`src/rtl/ifetch_pc_unit.sv`:
```
// ifetch_pc_unit
// Instruction-fetch stage: owns the program counter, a one-entry skid buffer
// and the IF/ID pipeline register. Fetches through a req/ack instruction
// memory handshake and absorbs stalls, flushes and redirects that arrive
// while a fetch is outstanding.
//
// Ports
//   Clk, Reset        rising-edge clock, asynchronous active-high reset
//   NextPC            next-PC mux output (PCPlus4 or branch/jump target)
//   Redirect          taken branch/jump, also the next-PC mux select
//   Stall             decode cannot accept a new IF/ID entry
//   IMemAck/IMemData  memory returns an instruction word this cycle
//   PC, PCPlus4       current fetch address and PC+4 (to mux inA)
//   IMemReq/IMemAddr  fetch request and its address
//   IFID_*            registered instruction, its PC+4, and valid flag
module ifetch_pc_unit #(
    parameter logic [31:0] RESET_PC = 32'h0000_0000
) (
    input  logic        Clk,
    input  logic        Reset,
    input  logic [31:0] NextPC,
    input  logic        Redirect,
    input  logic        Stall,
    input  logic        IMemAck,
    input  logic [31:0] IMemData,
    output logic [31:0] PC,
    output logic [31:0] PCPlus4,
    output logic        IMemReq,
    output logic [31:0] IMemAddr,
    output logic [31:0] IFID_Instr,
    output logic [31:0] IFID_PCPlus4,
    output logic        IFID_Valid
);

    typedef enum logic [1:0] {
        IDLE    = 2'd0,
        REQ     = 2'd1,
        HELD    = 2'd2,
        DISCARD = 2'd3
    } state_t;

    state_t      state, state_nxt;
    logic [31:0] pc_nxt;
    logic [31:0] hold_instr, hold_instr_nxt;
    logic [31:0] hold_pc4, hold_pc4_nxt;
    logic [31:0] redir_pc, redir_pc_nxt;
    logic [31:0] instr_nxt, pc4_nxt;
    logic        valid_nxt;

    assign PCPlus4  = PC + 32'd4;
    assign IMemReq  = (state == REQ) || (state == DISCARD);
    // PC is frozen while a fetch is outstanding (including DISCARD), so it
    // is always the outstanding address whenever the request is up.
    assign IMemAddr = PC;

    always_ff @(posedge Clk or posedge Reset) begin
        if (Reset) begin
            state        <= IDLE;
            PC           <= RESET_PC;
            hold_instr   <= '0;
            hold_pc4     <= '0;
            redir_pc     <= '0;
            IFID_Instr   <= '0;
            IFID_PCPlus4 <= '0;
            IFID_Valid   <= 1'b0;
        end else begin
            state        <= state_nxt;
            PC           <= pc_nxt;
            hold_instr   <= hold_instr_nxt;
            hold_pc4     <= hold_pc4_nxt;
            redir_pc     <= redir_pc_nxt;
            IFID_Instr   <= instr_nxt;
            IFID_PCPlus4 <= pc4_nxt;
            IFID_Valid   <= valid_nxt;
        end
    end

    // Priority inside every state: Redirect > ack > Stall.
    always_comb begin
        state_nxt      = state;
        pc_nxt         = PC;
        hold_instr_nxt = hold_instr;
        hold_pc4_nxt   = hold_pc4;
        redir_pc_nxt   = redir_pc;
        instr_nxt      = IFID_Instr;
        pc4_nxt        = IFID_PCPlus4;
        valid_nxt      = IFID_Valid;

        case (state)
            IDLE: begin
                state_nxt = REQ;
                valid_nxt = 1'b0;
            end

            REQ: begin
                if (Redirect) begin
                    valid_nxt = 1'b0;
                    if (IMemAck) begin
                        // wrong-path data is dropped, refetch at target
                        pc_nxt = NextPC;
                    end else begin
                        // cannot retract the request: park the target
                        redir_pc_nxt = NextPC;
                        state_nxt    = DISCARD;
                    end
                end else if (IMemAck) begin
                    pc_nxt = NextPC;
                    if (!Stall) begin
                        instr_nxt = IMemData;
                        pc4_nxt   = PCPlus4;
                        valid_nxt = 1'b1;
                    end else begin
                        // decode is busy: keep the word aside, IF/ID holds
                        hold_instr_nxt = IMemData;
                        hold_pc4_nxt   = PCPlus4;
                        state_nxt      = HELD;
                    end
                end else if (!Stall) begin
                    valid_nxt = 1'b0;
                end
            end

            HELD: begin
                if (Redirect) begin
                    pc_nxt    = NextPC;
                    valid_nxt = 1'b0;
                    state_nxt = REQ;
                end else if (!Stall) begin
                    instr_nxt = hold_instr;
                    pc4_nxt   = hold_pc4;
                    valid_nxt = 1'b1;
                    state_nxt = REQ;
                end
            end

            DISCARD: begin
                valid_nxt = 1'b0;
                if (IMemAck) begin
                    // a redirect in the ack cycle is the newest target
                    pc_nxt    = Redirect ? NextPC : redir_pc;
                    state_nxt = REQ;
                end else if (Redirect) begin
                    redir_pc_nxt = NextPC;
                end
            end

            default: state_nxt = IDLE;
        endcase
    end

endmodule

```
`config.mk`:
```
export PLATFORM = asap7
export DESIGN_NAME = ifetch_pc_unit
export DESIGN_NICKNAME = d
export VERILOG_FILES = /design/src/rtl/ifetch_pc_unit.sv
export SDC_FILE = /design/constraint.sdc
export NUM_CORES = 1
export LEC_CHECK = 0
export ABC_AREA = 1
export BUFFER_PORTS_ARGS = -buffer_cell BUFx2_ASAP7_75t_R
export CAP_MARGIN = 10
export CORE_MARGIN = 1
export CORE_UTILIZATION = 56
export CORNER = WC
export CTS_CLUSTER_SIZE = 10
export DETAILED_ROUTE_END_ITERATION = 16
export GPL_TIMING_DRIVEN = 0
export PLACE_DENSITY = 0.87
export SYNTH_ARGS = -nofsm -noshare
export SYNTH_HDL_FRONTEND = slang
export SYNTH_SLANG_ARGS = --single-unit
```
`constraint.sdc`:
```
# times in ps, capacitances in fF
create_clock -name Clk -period 1170 [get_ports Clk]
set_input_delay 58.5 -clock Clk [delete_from_list [all_inputs] [get_ports Clk]]
set_output_delay 58.5 -clock Clk [all_outputs]
set_load 1 [all_outputs]
```
Word-level counts from Yosys, hierarchy flattened

Index checks and enable logic that the tools add are counted.

Bitwise logic cells: 1
Reduce and logical (&&, ||, !) cells: 11
Add/sub/neg operators: 1
Multiplexer cells: 35
Eq/ne operators: 18

Operator list:

| operator              | count |
|---|---|
| $mux 32               | 17 |
| $pmux 32 s2           | 3 |
| $pmux 32 s3           | 1 |
| $add 32x3->32 const B | 1 |
| $ne 2x2->1 const B    | 10 |
| $mux 2                | 7 |
| $ne 3x3->1 const B    | 4 |
| $reduce_and 4->1      | 3 |
| $pmux 2 s4            | 1 |
| $reduce_and 6->1      | 1 |
| $mux 1                | 5 |
| $reduce_and 5->1      | 1 |
| $eq 2x2->1 const B    | 2 |
| $ne 4x4->1 const B    | 1 |
| $reduce_bool 2->1     | 2 |
| $pmux 1 s3            | 1 |
| $reduce_bool 3->1     | 1 |
| $eq 2x1->1 const B    | 1 |
| $logic_not 2->1       | 1 |
| $reduce_or 2->1       | 1 |
| $logic_or 1x1->1      | 1 |
| $not 1->1             | 1 |

Flip-flop bits (word level): 195
Logic and storage cells: 74
Input port bits: 69
Output and inout bits: 162

Logic depth before layout (Yosys ltp)

Gate-level depths: netlist (run 1).

Word-level depth: 5
Mapped depth: 9
Gate-level depth less buffers: 9

Worst setup path before layout (run 1)

Ideal clock, no wire load.

Kind: register -> output
From: register PC[2] (netlist: IMemAddr[2])
To: output port PCPlus4[31]
Stages on the path, launching flop included: 9
Arrival time: 418.3 ps
Slack: 693.2 ps
Path buffers: 0
Data required time: 1111.5 ps
Path through: DFFASRHQNx1 -> NOR2x2 -> NAND2x2 -> NOR2x1 -> NAND2x1 -> NOR2x1 -> NAND2x1 -> NAND2x1 -> INVx1

Cells in the longest elaborated chain, start to end: 1

Ends and longest elaborated chain:

| item                   | RTL line | text |
|---|---|---|
| start, declared        | 26       | `output logic [31:0] PC,` |
| start signal, assigned | 68       | `PC <= pc_nxt;` |
| $add 32x3->32          | 50       | `assign PCPlus4 = PC + 32'd4;` |
| end, declared          | 27       | `output logic [31:0] PCPlus4,` |

Every way passes these cells.

Worst setup path in the final report (run 1)

Same ends and word-level chain as after synthesis.

==> results.cfg, run 1 <==
[sta]
finalSetupTns_ps = 0
relSlewSlack_pct = 52.4
whs_ps = 5.35
max_freq_ghz = 1.47
tightestPinTransition_ps = 152
drv_slew = 0
finalSetupViolCount = 0
finalHoldViolCount = 0
setup_ws_ps = 488
fin_crit_sh_pct = 58.3
min_period_ps = 682
rsz0062_at_grt = false
fin_skew_ps = 9.71

[die]
dieWidth_um = 18.8
initial_core_util_pct = 57.2
dieHeight_um = 18.8
io_pins = 231
core.rowCount = 61
coreArea_um2 = 275
design.die.area_um2 = 352

[outcome]
outcome = complete, no violations

[global_routing]
grt_overflow = 0
grt_max_degree = 42
grtUsageTotal_pct = 12.7
gr-usage-m4_pct = 3.48
grt_pass1_vias = 11100
m3_usage_pct = 27.0
grt_pass1_wl_mm = 5.67
gr-usage-m2_pct = 28.5
top_usage_layer = M2

[detailed_routing]
post-route-drc-count = 0
vias_per_cell = 6.53
drt-total-wl_mm = 3.64
wl_per_cell_um = 1.98
dr.pass1.iters = 4
ant_nets = 0
dr.first_iter.drc_count = 267
dr_wl_m4_um = 498
wl_m2_mm = 1.14
route.m3.wl_mm = 1.86
vias = 12000

[setup_path]
setup.worst_path.end_class = primary output
reg2reg_depth = 8
arrival_ps = 623
worstReg2RegEnd = hold_instr[5]
reg2reg_slack_ps = 648
regToRegStartpoint = state[1]
cp-startpoint = IMemAddr[2]
criticalPathCategory = reg2out
cp.required_ps = 1112
crit_fanout = 8
worstSetupStartpointType = flip-flop

[layout]
fillers = 1293
finalNetCount = 1769
synthToLayoutAreaGrowth_pct = 27.0
stdcell_count = 1835
layout-drive-gt1-share_pct = 31.8
antenna_cells = 0

[power_and_ir_drop]
p_int_uw = 486
p_sw_uw = 283
finalPower_uw = 770
power.leakage_uw = 1.84
vdd_drop_max_uv = 2800
pwr-share-comb_pct = 43.2
swShare_pct = 36.7
p_per_area_nw_per_um2 = 3860
share_seq_of_total_power_pct = 40.4
p_clk_share_pct = 16.3

[flow_run]
maxCapViolCount = 0

[hold_path]
min-delay-start = NextPC[8]
whs_endpoint = redir_pc[8]
min_path_type = in2reg
min_path_cells = 5

[yosys]
ys_seq_area_share_pct = 47.0
ys_warn_count = 1
synthFlopType = DFFASRHQNx1
ys_ff_latch = 195
netlist-cell-type-count = 25
synthCells = 1181
async_reset_ff_share_pct = 100
synth_area_um2 = 157
syn-mean-instance-area_um2 = 0.133

[cts]
clockBufferDepth = 2
root_buffer = BUFx4
htree_levels = 4
clkTransAtPathRegs_ps = 32
insertion_delay_ps = 131
cts_sinks = 195
cts_tree = built
numCtsBuffers = 17
cts_setup_buffers = 0

[place]
numPortBuffers = 230
post-place-ws_ps = 627
routabilityCongestion = 0.598
placed_cells = 1732
dp_hpwl_mm = 2.83
[cells in the mapped netlist, types with 2 or more instances]
library cell  count  area [um2]
OAI22x1          14        2.04
XOR2x2           13        2.08
AOI21x1          24        2.80
INVx2             6       0.350
OA21x2           76        7.76
NOR2x1          216        18.9
OAI21x1          20        2.33
OR3x1             2       0.175
OR2x2             3       0.262
NOR2x2            3       0.437
DFFASRHQNx1     195        73.9
INVx1           154        6.74
AO21x1          194        17.0
NAND2x2           3       0.437
NAND3x1           5       0.802
AND2x2            4       0.350
BUFx2            89        6.49
NOR3x1            5       0.802
NAND2x1         143        12.5
BUFx3             7       0.612
[worst max-delay path, stage by stage, from the launching register on]
cell	delay, ps
DFFASRHQNx1	126
NOR2x2	53
NAND2x2	48
NOR2x1	28
NAND2x1	76
NOR2x1	52
NAND2x1	36
NAND2x1	27
INVx1	18
BUFx2	29
[cell families (layout without fill, tap and decap cells)]
kind of cell / after synthesis / after routing / synth area share (%)
buf+inv: 256 / 594 / 9.02
other cells: 1 / 195 / 0.0278
xor+xnor: 13 / 13 / 1.33
simple gates: 386 / 386 / 22.2
flops: 195 / 195 / 47.0
compound gates: 330 / 330 / 20.5
[flip-flops by register name, summed over array words and instances, names as in the netlist]
name,count
IFID_Valid,1
redir_pc,32
IFID_PCPlus4,32
IFID_Instr,32
state,2
hold_instr,32
hold_pc4,32
IMemAddr,32
[power by group through the flow]
stage / sequential (uW) / clock [uW] / combinational (uW)
after floorplan: 308 / 0 / 237
after detailed placement: 314 / 0 / 328
after global routing: 316 / 131 / 350
after CTS: 311 / 126 / 333
after global placement: 314 / 0 / 321
final: 311 / 126 / 333
[routing by layer]
layer  vias up  share of wire, %
M5           0               4.0
M1        4502                 -
M3        1032                51
M2        6288                31
M7           -                 0
M6           0                 0
M4         160                14
[worst max path at each step]
stage	endpoint	slack, ps	cells past startpoint
final	PCPlus4[31]	488	9
after global routing	PCPlus4[31]	454	9
after CTS	PCPlus4[31]	485	9
after detailed placement	PCPlus4[31]	627	9
after global placement	IFID_PCPlus4[18]	-109	2
after floorplan	IFID_Instr[0]	171	1
[stage by stage]
stage | instance area (um2) | utilization (%)
2_1_floorplan | 166 | -
3_5_place_dp | 188 | 68.3
3_3_place_gp | 186 | 67.7
6_report | 200 | 72.7
4_1_cts | 200 | 72.7
5_1_grt | 200 | 72.7
[repair_timing]
| action | 4_1_cts | 5_1_grt |
|---|---|---|
| hold buffers | 71 | 0 |
| endpoints found under the hold margin | 87 | 0 |
| gates resized for setup | 0 | 0 |
| endpoints found under the setup margin | 0 | 0 |
[area by class of cell]
class                      instances  area (um2)  area share [%]
inverter                         160        7.13            3.57
multi-input combinational        729        69.1            34.6
tap                              122        3.56            1.78
timing repair buffer             306        23.5            11.8
buffer                            96        7.10            3.55
clock inverter                    12        2.90            1.45
sequential                       195        73.9            37.0
clock buffer                      20        3.98            1.99
tie                              195        8.53            4.27
[cells in the final DEF (no fill, tap or decap), types with 2 or more instances in the layout]
cell type	synthesis	routed
OR2x2	3	3
INVx4	0	2
NOR2x1	216	216
INVx2	6	6
XOR2x2	13	13
CKINVDCx5p33	0	3
INVx6	0	2
NAND2x2	3	3
AOI21x1	24	24
BUFx10	0	19
AND2x2	4	4
OA21x2	76	76
BUFx2	89	390
NAND2x1	143	143
OAI21x1	20	20
AO21x1	194	194
OAI22x1	14	14
BUFx3	7	7
NOR3x1	5	5
INVx1	154	153
TIEHIx1	1	195
CKINVDCx6p67	0	2
OR3x1	2	2
NAND3x1	5	5
DFFASRHQNx1	195	195
NOR2x2	3	3
BUFx16f	0	5
(Power assumes the default switching activity.)
==> run 2: changes to the inputs <==
CORE_UTILIZATION = 51   (was 56)
PLACE_DENSITY = 0.84   (was 0.87)
clock period = 610 ps   (was 1170 ps; I/O delays follow)
==> run 2 against run 1 <==
Total power grew 95%; hold slack lost 0.20 ps; sequential share of layout area shrank 0.71 points; combinational power grew 100%; critical path depth is the same; global-route usage shrank 0.70 points; via count grew 3.6%; highest routed layer unchanged.
==> results.cfg, run 2 (synthesis results as in run 1) <==
[global_routing]
grt_pass1_vias = 11600
grt_pass1_wl_mm = 5.95
grt_overflow = 0
grt_max_degree = 60
grtUsageTotal_pct = 12.0

[detailed_routing]
top_layer = M5
route.m3.wl_mm = 1.91
wl_per_cell_um = 1.97
dr.first_iter.drc_count = 224
wl_m2_mm = 1.23
drt-total-wl_mm = 3.76
post-route-drc-count = 0
vias = 12400
vias_per_cell = 6.50
ant_nets = 0
dr_wl_m4_um = 499
dr.pass1.iters = 4

[setup_path]
criticalPathCategory = reg2out
critPathMostFrequentCell = NOR2x1
cp.required_ps = 580
cpMaxStageDelayCell = DFFASRHQNx1
crit_fanout = 8
arrival_ps = 552
worstSetupStartpointType = flip-flop
critPathMaxStageDelay_ps = 111
setup.worst_path.end_class = primary output
crit_path_cell_trace = NOR2x1, NAND2x2, NOR2x1, NAND2x2, NOR2x1, NAND2x1, NAND2x1, INVx1, BUFx2
reg2reg_slack_ps = 57

[sta]
tightestPinTransition_ps = 154
max_freq_ghz = 1.72
finalSetupViolCount = 0
finalHoldViolCount = 0
relSlewSlack_pct = 51.9
fin_skew_ps = 9.17
finalSetupTns_ps = 0
fin_crit_sh_pct = 95.4
drv_slew = 0
min_period_ps = 582

[die]
dieHeight_um = 19.6
coreArea_um2 = 302
dieWidth_um = 19.6
initial_core_util_pct = 52.0
core.rowCount = 64
design.die.area_um2 = 383
io_pins = 231

[layout]
utilization_pct = 67.4
fillers = 1453
synthToLayoutAreaGrowth_pct = 29.5
final_cell_mix = 462 x BUFx2, 215 x NOR2x1, 195 x DFFASRHQNx1, 195 x TIEHIx1, 194 x AO21x1
final_common_cell = BUFx2
layout-drive-gt1-share_pct = 34.6
antenna_cells = 0
finalNetCount = 1839

[place]
numPortBuffers = 230
dp_hpwl_mm = 2.84
routabilityCongestion = 0.589

[power_and_ir_drop]
vdd_drop_max_uv = 2590
finalPower_uw = 1500
p_per_area_nw_per_um2 = 7360
power.leakage_uw = 1.91

[cts]
clkTransAtPathRegs_ps = 26
cts_sinks = 195
root_buffer = BUFx4
cts_tree = built
numCtsBuffers = 17
clockBufferDepth = 2
htree_levels = 4
insertion_delay_ps = 128

[hold_path]
min_path_type = in2async

[outcome]
outcome = complete, no violations

[flow_run]
maxCapViolCount = 0
[run 2: report_power, final]
group	leakage (uW)	total (uW)	internal, uW	switching, uW
registers	0.459	596	490	106
logic	1.34	672	346	325
clock network	0.103	230	122	108
total	1.91	1500	959	538
[run 2: final timing paths]
check,startpoint,endpoint,cells after the start
max in group asynchronous,Reset,hold_instr[27],6
worst min-delay path,Reset,IMemAddr[21],5
min in group Clk,NextPC[22],redir_pc[22],6
worst max register to register,state[1],hold_instr[3],9
worst min register to register,IFID_PCPlus4[9],IFID_PCPlus4[9],1
worst max-delay path,IMemAddr[5],PCPlus4[31],9
[run 2: worst max-delay path: cells and delay by family (launching register included)]
family | cells | cell delay (ps)
flops | 1 | 111
buf+inv | 2 | 46
simple gates | 7 | 264
[run 2: per-stage QoR]
step | hold slack, ps | instances | instance area, um2 | worst slack (ps)
floorplan | 41.1 | 1375 | 166 | 123
global placement | 69.3 | 1733 | 186 | -43.5
detailed placement | 69.6 | 1736 | 188 | 93.0
CTS | 3.88 | 1905 | 203 | 9.45
global route | 2.06 | 1910 | 204 | -2.30
finish | 5.15 | 1910 | 204 | 28.0
[run 2: cell type report]
type	instances	area, um2	area share (%)
Tap cell	128	3.73	1.83
Clock inverter	8	0.991	0.487
Clock buffer	23	4.40	2.16
Buffer	96	7.10	3.49
Timing Repair Buffer	376	28.5	14.0
Sequential cell	195	73.9	36.3
Inverter	160	7.16	3.51
Multi-Input combinational cell	729	69.4	34.1
Tie cell	195	8.53	4.19
[run 2: repair_timing]
action | 4_1_cts | 5_1_grt
pin swaps | 0 | 1
setup endpoints to repair | 8 | 6
setup buffers | 1 | 5
hold buffers | 137 | 0
endpoints found under the hold margin | 181 | 0
[run 2: metal layers]
| metal | up-vias | GRT usage, % |
|---|---|---|
| M7 | - | 0 |
| M6 | 0 | 0 |
| M5 | 0 | 2.65 |
| M4 | 153 | 3.74 |
| M3 | 1008 | 25.4 |
| M2 | 6616 | 26.8 |
| M1 | 4640 | - |
==> run 3: changes to the inputs <==
CELL_PAD_IN_SITES_DETAIL_PLACEMENT = 1   (was not set)
CELL_PAD_IN_SITES_GLOBAL_PLACEMENT = 1   (was not set)
CORE_UTILIZATION = 38   (was 51)
PLACE_DENSITY = 0.81   (was 0.84)
SLEW_MARGIN = 20   (was not set)
==> run 3 against run 2 <==
First-iteration DRC count is 12% lower; core utilization is 16 points lower; register-to-register slack better by 9 ps; global-route usage is 1.5 points lower; clock-buffer cell count is 6 lower; critical path type unchanged; largest power group unchanged.
==> results.cfg, run 3 (synthesis results as in run 1) <==
[cts]
cts_tree = built
cts_sinks = 195
htree_levels = 4
insertion_delay_ps = 133
root_buffer = BUFx4
numCtsBuffers = 17
clockBufferDepth = 2
clkTransAtPathRegs_ps = 28

[power_and_ir_drop]
p_per_area_nw_per_um2 = 7180
swShare_pct = 37.2
p_sw_uw = 563
p_int_uw = 947
pwr-share-comb_pct = 45.8
power.leakage_uw = 1.99
p_clk_share_pct = 14.8
vdd_drop_max_uv = 2160
share_seq_of_total_power_pct = 39.4

[setup_path]
reg2reg_depth = 9
setup.worst_path.end_class = primary output
crit_fanout = 4
criticalPathCategory = reg2out
regToRegStartpoint = state[1]
worstSetupStartpointType = flip-flop
reg2reg_slack_ps = 66
worstReg2RegEnd = hold_instr[8]
arrival_ps = 545
cp.required_ps = 580

[sta]
relSlewSlack_pct = 52.2
fin_crit_sh_pct = 94.3
max_freq_ghz = 1.74
finalSetupTns_ps = 0
rsz0062_at_grt = false
tightestPinTransition_ps = 153
drv_slew = 0
fin_skew_ps = 9.20
min_period_ps = 575
finalHoldViolCount = 0
finalSetupViolCount = 0

[die]
core.rowCount = 75
design.die.area_um2 = 499
dieWidth_um = 22.3
dieHeight_um = 22.3
io_pins = 231
coreArea_um2 = 411
initial_core_util_pct = 38.3

[detailed_routing]
dr.pass1.iters = 4
drt-total-wl_mm = 4.45
dr_wl_m4_um = 396
wl_m2_mm = 1.58
post-route-drc-count = 0
wl_per_cell_um = 2.22
vias_per_cell = 6.36
dr.first_iter.drc_count = 198
ant_nets = 0
vias = 12800
route.m3.wl_mm = 2.35

[layout]
layout-drive-gt1-share_pct = 37.2
finalNetCount = 1915
fillers = 3002
utilization_pct = 51.2
final_cell_mix = 534 x BUFx2, 215 x NOR2x1, 195 x DFFASRHQNx1, 195 x TIEHIx1, 194 x AO21x1
synthToLayoutAreaGrowth_pct = 33.8
antenna_cells = 0
final_common_cell = BUFx2

[global_routing]
grt_pass1_wl_mm = 6.66
grt_overflow = 0
grt_max_degree = 47
grtUsageTotal_pct = 10.5
grt_pass1_vias = 12300

[place]
routabilityCongestion = 0.571
numPortBuffers = 230
dp_hpwl_mm = 3.19

[outcome]
outcome = complete, no violations

[hold_path]
min_path_type = in2reg
whs_endpoint = state[1]
min-delay-start = IMemAck
min_path_cells = 6

[flow_run]
maxCapViolCount = 0
## run 3: cell types whose count changed in the layout (fill, tap and decap cells not counted), moves of 2 or more
cell    previous run  this run
BUFx2            462       534
INVx8              0         2
BUFx8              3         0
BUFx10            19        16
## run 3: how the worst max path moves through the flow
stage / startpoint / to / slack (ps) / cells after the start
floorplan: Reset / IFID_Instr[0] / 123 / 1
global placement: Reset / redir_pc[2] / -68 / 2
detailed placement: state[1] / IFID_PCPlus4[8] / 78 / 7
CTS: IMemAddr[5] / PCPlus4[31] / 5 / 9
global route: IMemAddr[15] / PCPlus4[31] / 6 / 9
finish: IMemAddr[6] / PCPlus4[25] / 35 / 9
## run 3: what timing repair did
action                                 CTS  global route
gates resized for setup                  1             2
setup endpoints to repair               13            11
hold buffers                           161            37
endpoints found under the hold margin  234            57
setup buffers                            4            15
pin swaps                                1             3
## run 3: cell type report
| type | instances | area, um2 | area share [%] |
|---|---|---|---|
| Inverter | 160 | 7.17 | 3.41 |
| Timing Repair Buffer | 452 | 34.6 | 16.5 |
| Sequential cell | 195 | 73.9 | 35.1 |
| Clock inverter | 14 | 2.11 | 1.00 |
| Tie cell | 195 | 8.53 | 4.05 |
| Clock buffer | 17 | 3.37 | 1.60 |
| Tap cell | 150 | 4.37 | 2.08 |
| Multi-Input combinational cell | 729 | 69.2 | 32.9 |
| Buffer | 96 | 7.10 | 3.37 |
## run 3: layer usage
metal / global-route usage (%) / share of wire [%] / vias to the layer above
M4: 3.20 / 8.9 / 138
M1: - / - / 4793
M2: 22.6 / 36 / 7098
M3: 22.8 / 53 / 735
M6: 0 / 0 / 0
M7: 0 / 0 / -
M5: 2.54 / 2.9 / 0
## run 3: worst max-delay path: stages (launching register included)
cell and delay, ps:
DFFASRHQNx1 109, NOR2x1 39, NAND2x1 48, NOR2x2 33, NAND2x1 48, INVx2 30
NAND2x1 32, NAND2x1 26, INVx1 17, BUFx2 28
## run 3: power groups by stage
stage	Combinational (uW)	Clock [uW]	Sequential, uW
after CTS	679	226	594
final	692	223	596
after floorplan	453	0	589
after global placement	625	0	600
after global routing	732	236	605
after detailed placement	636	0	601
## run 3: per-stage QoR
step	std cells	hold WS [ps]	total power (uW)	cell area (um2)	setup slack, ps
after floorplan	1375	41.1	1040	166	123
after global placement	1755	69.9	1220	187	-68.0
after detailed placement	1760	70.1	1240	189	77.8
after CTS	1956	0.0412	1500	207	4.98
after global routing	2008	0.811	1570	210	5.75
final	2008	10.0	1510	210	34.7
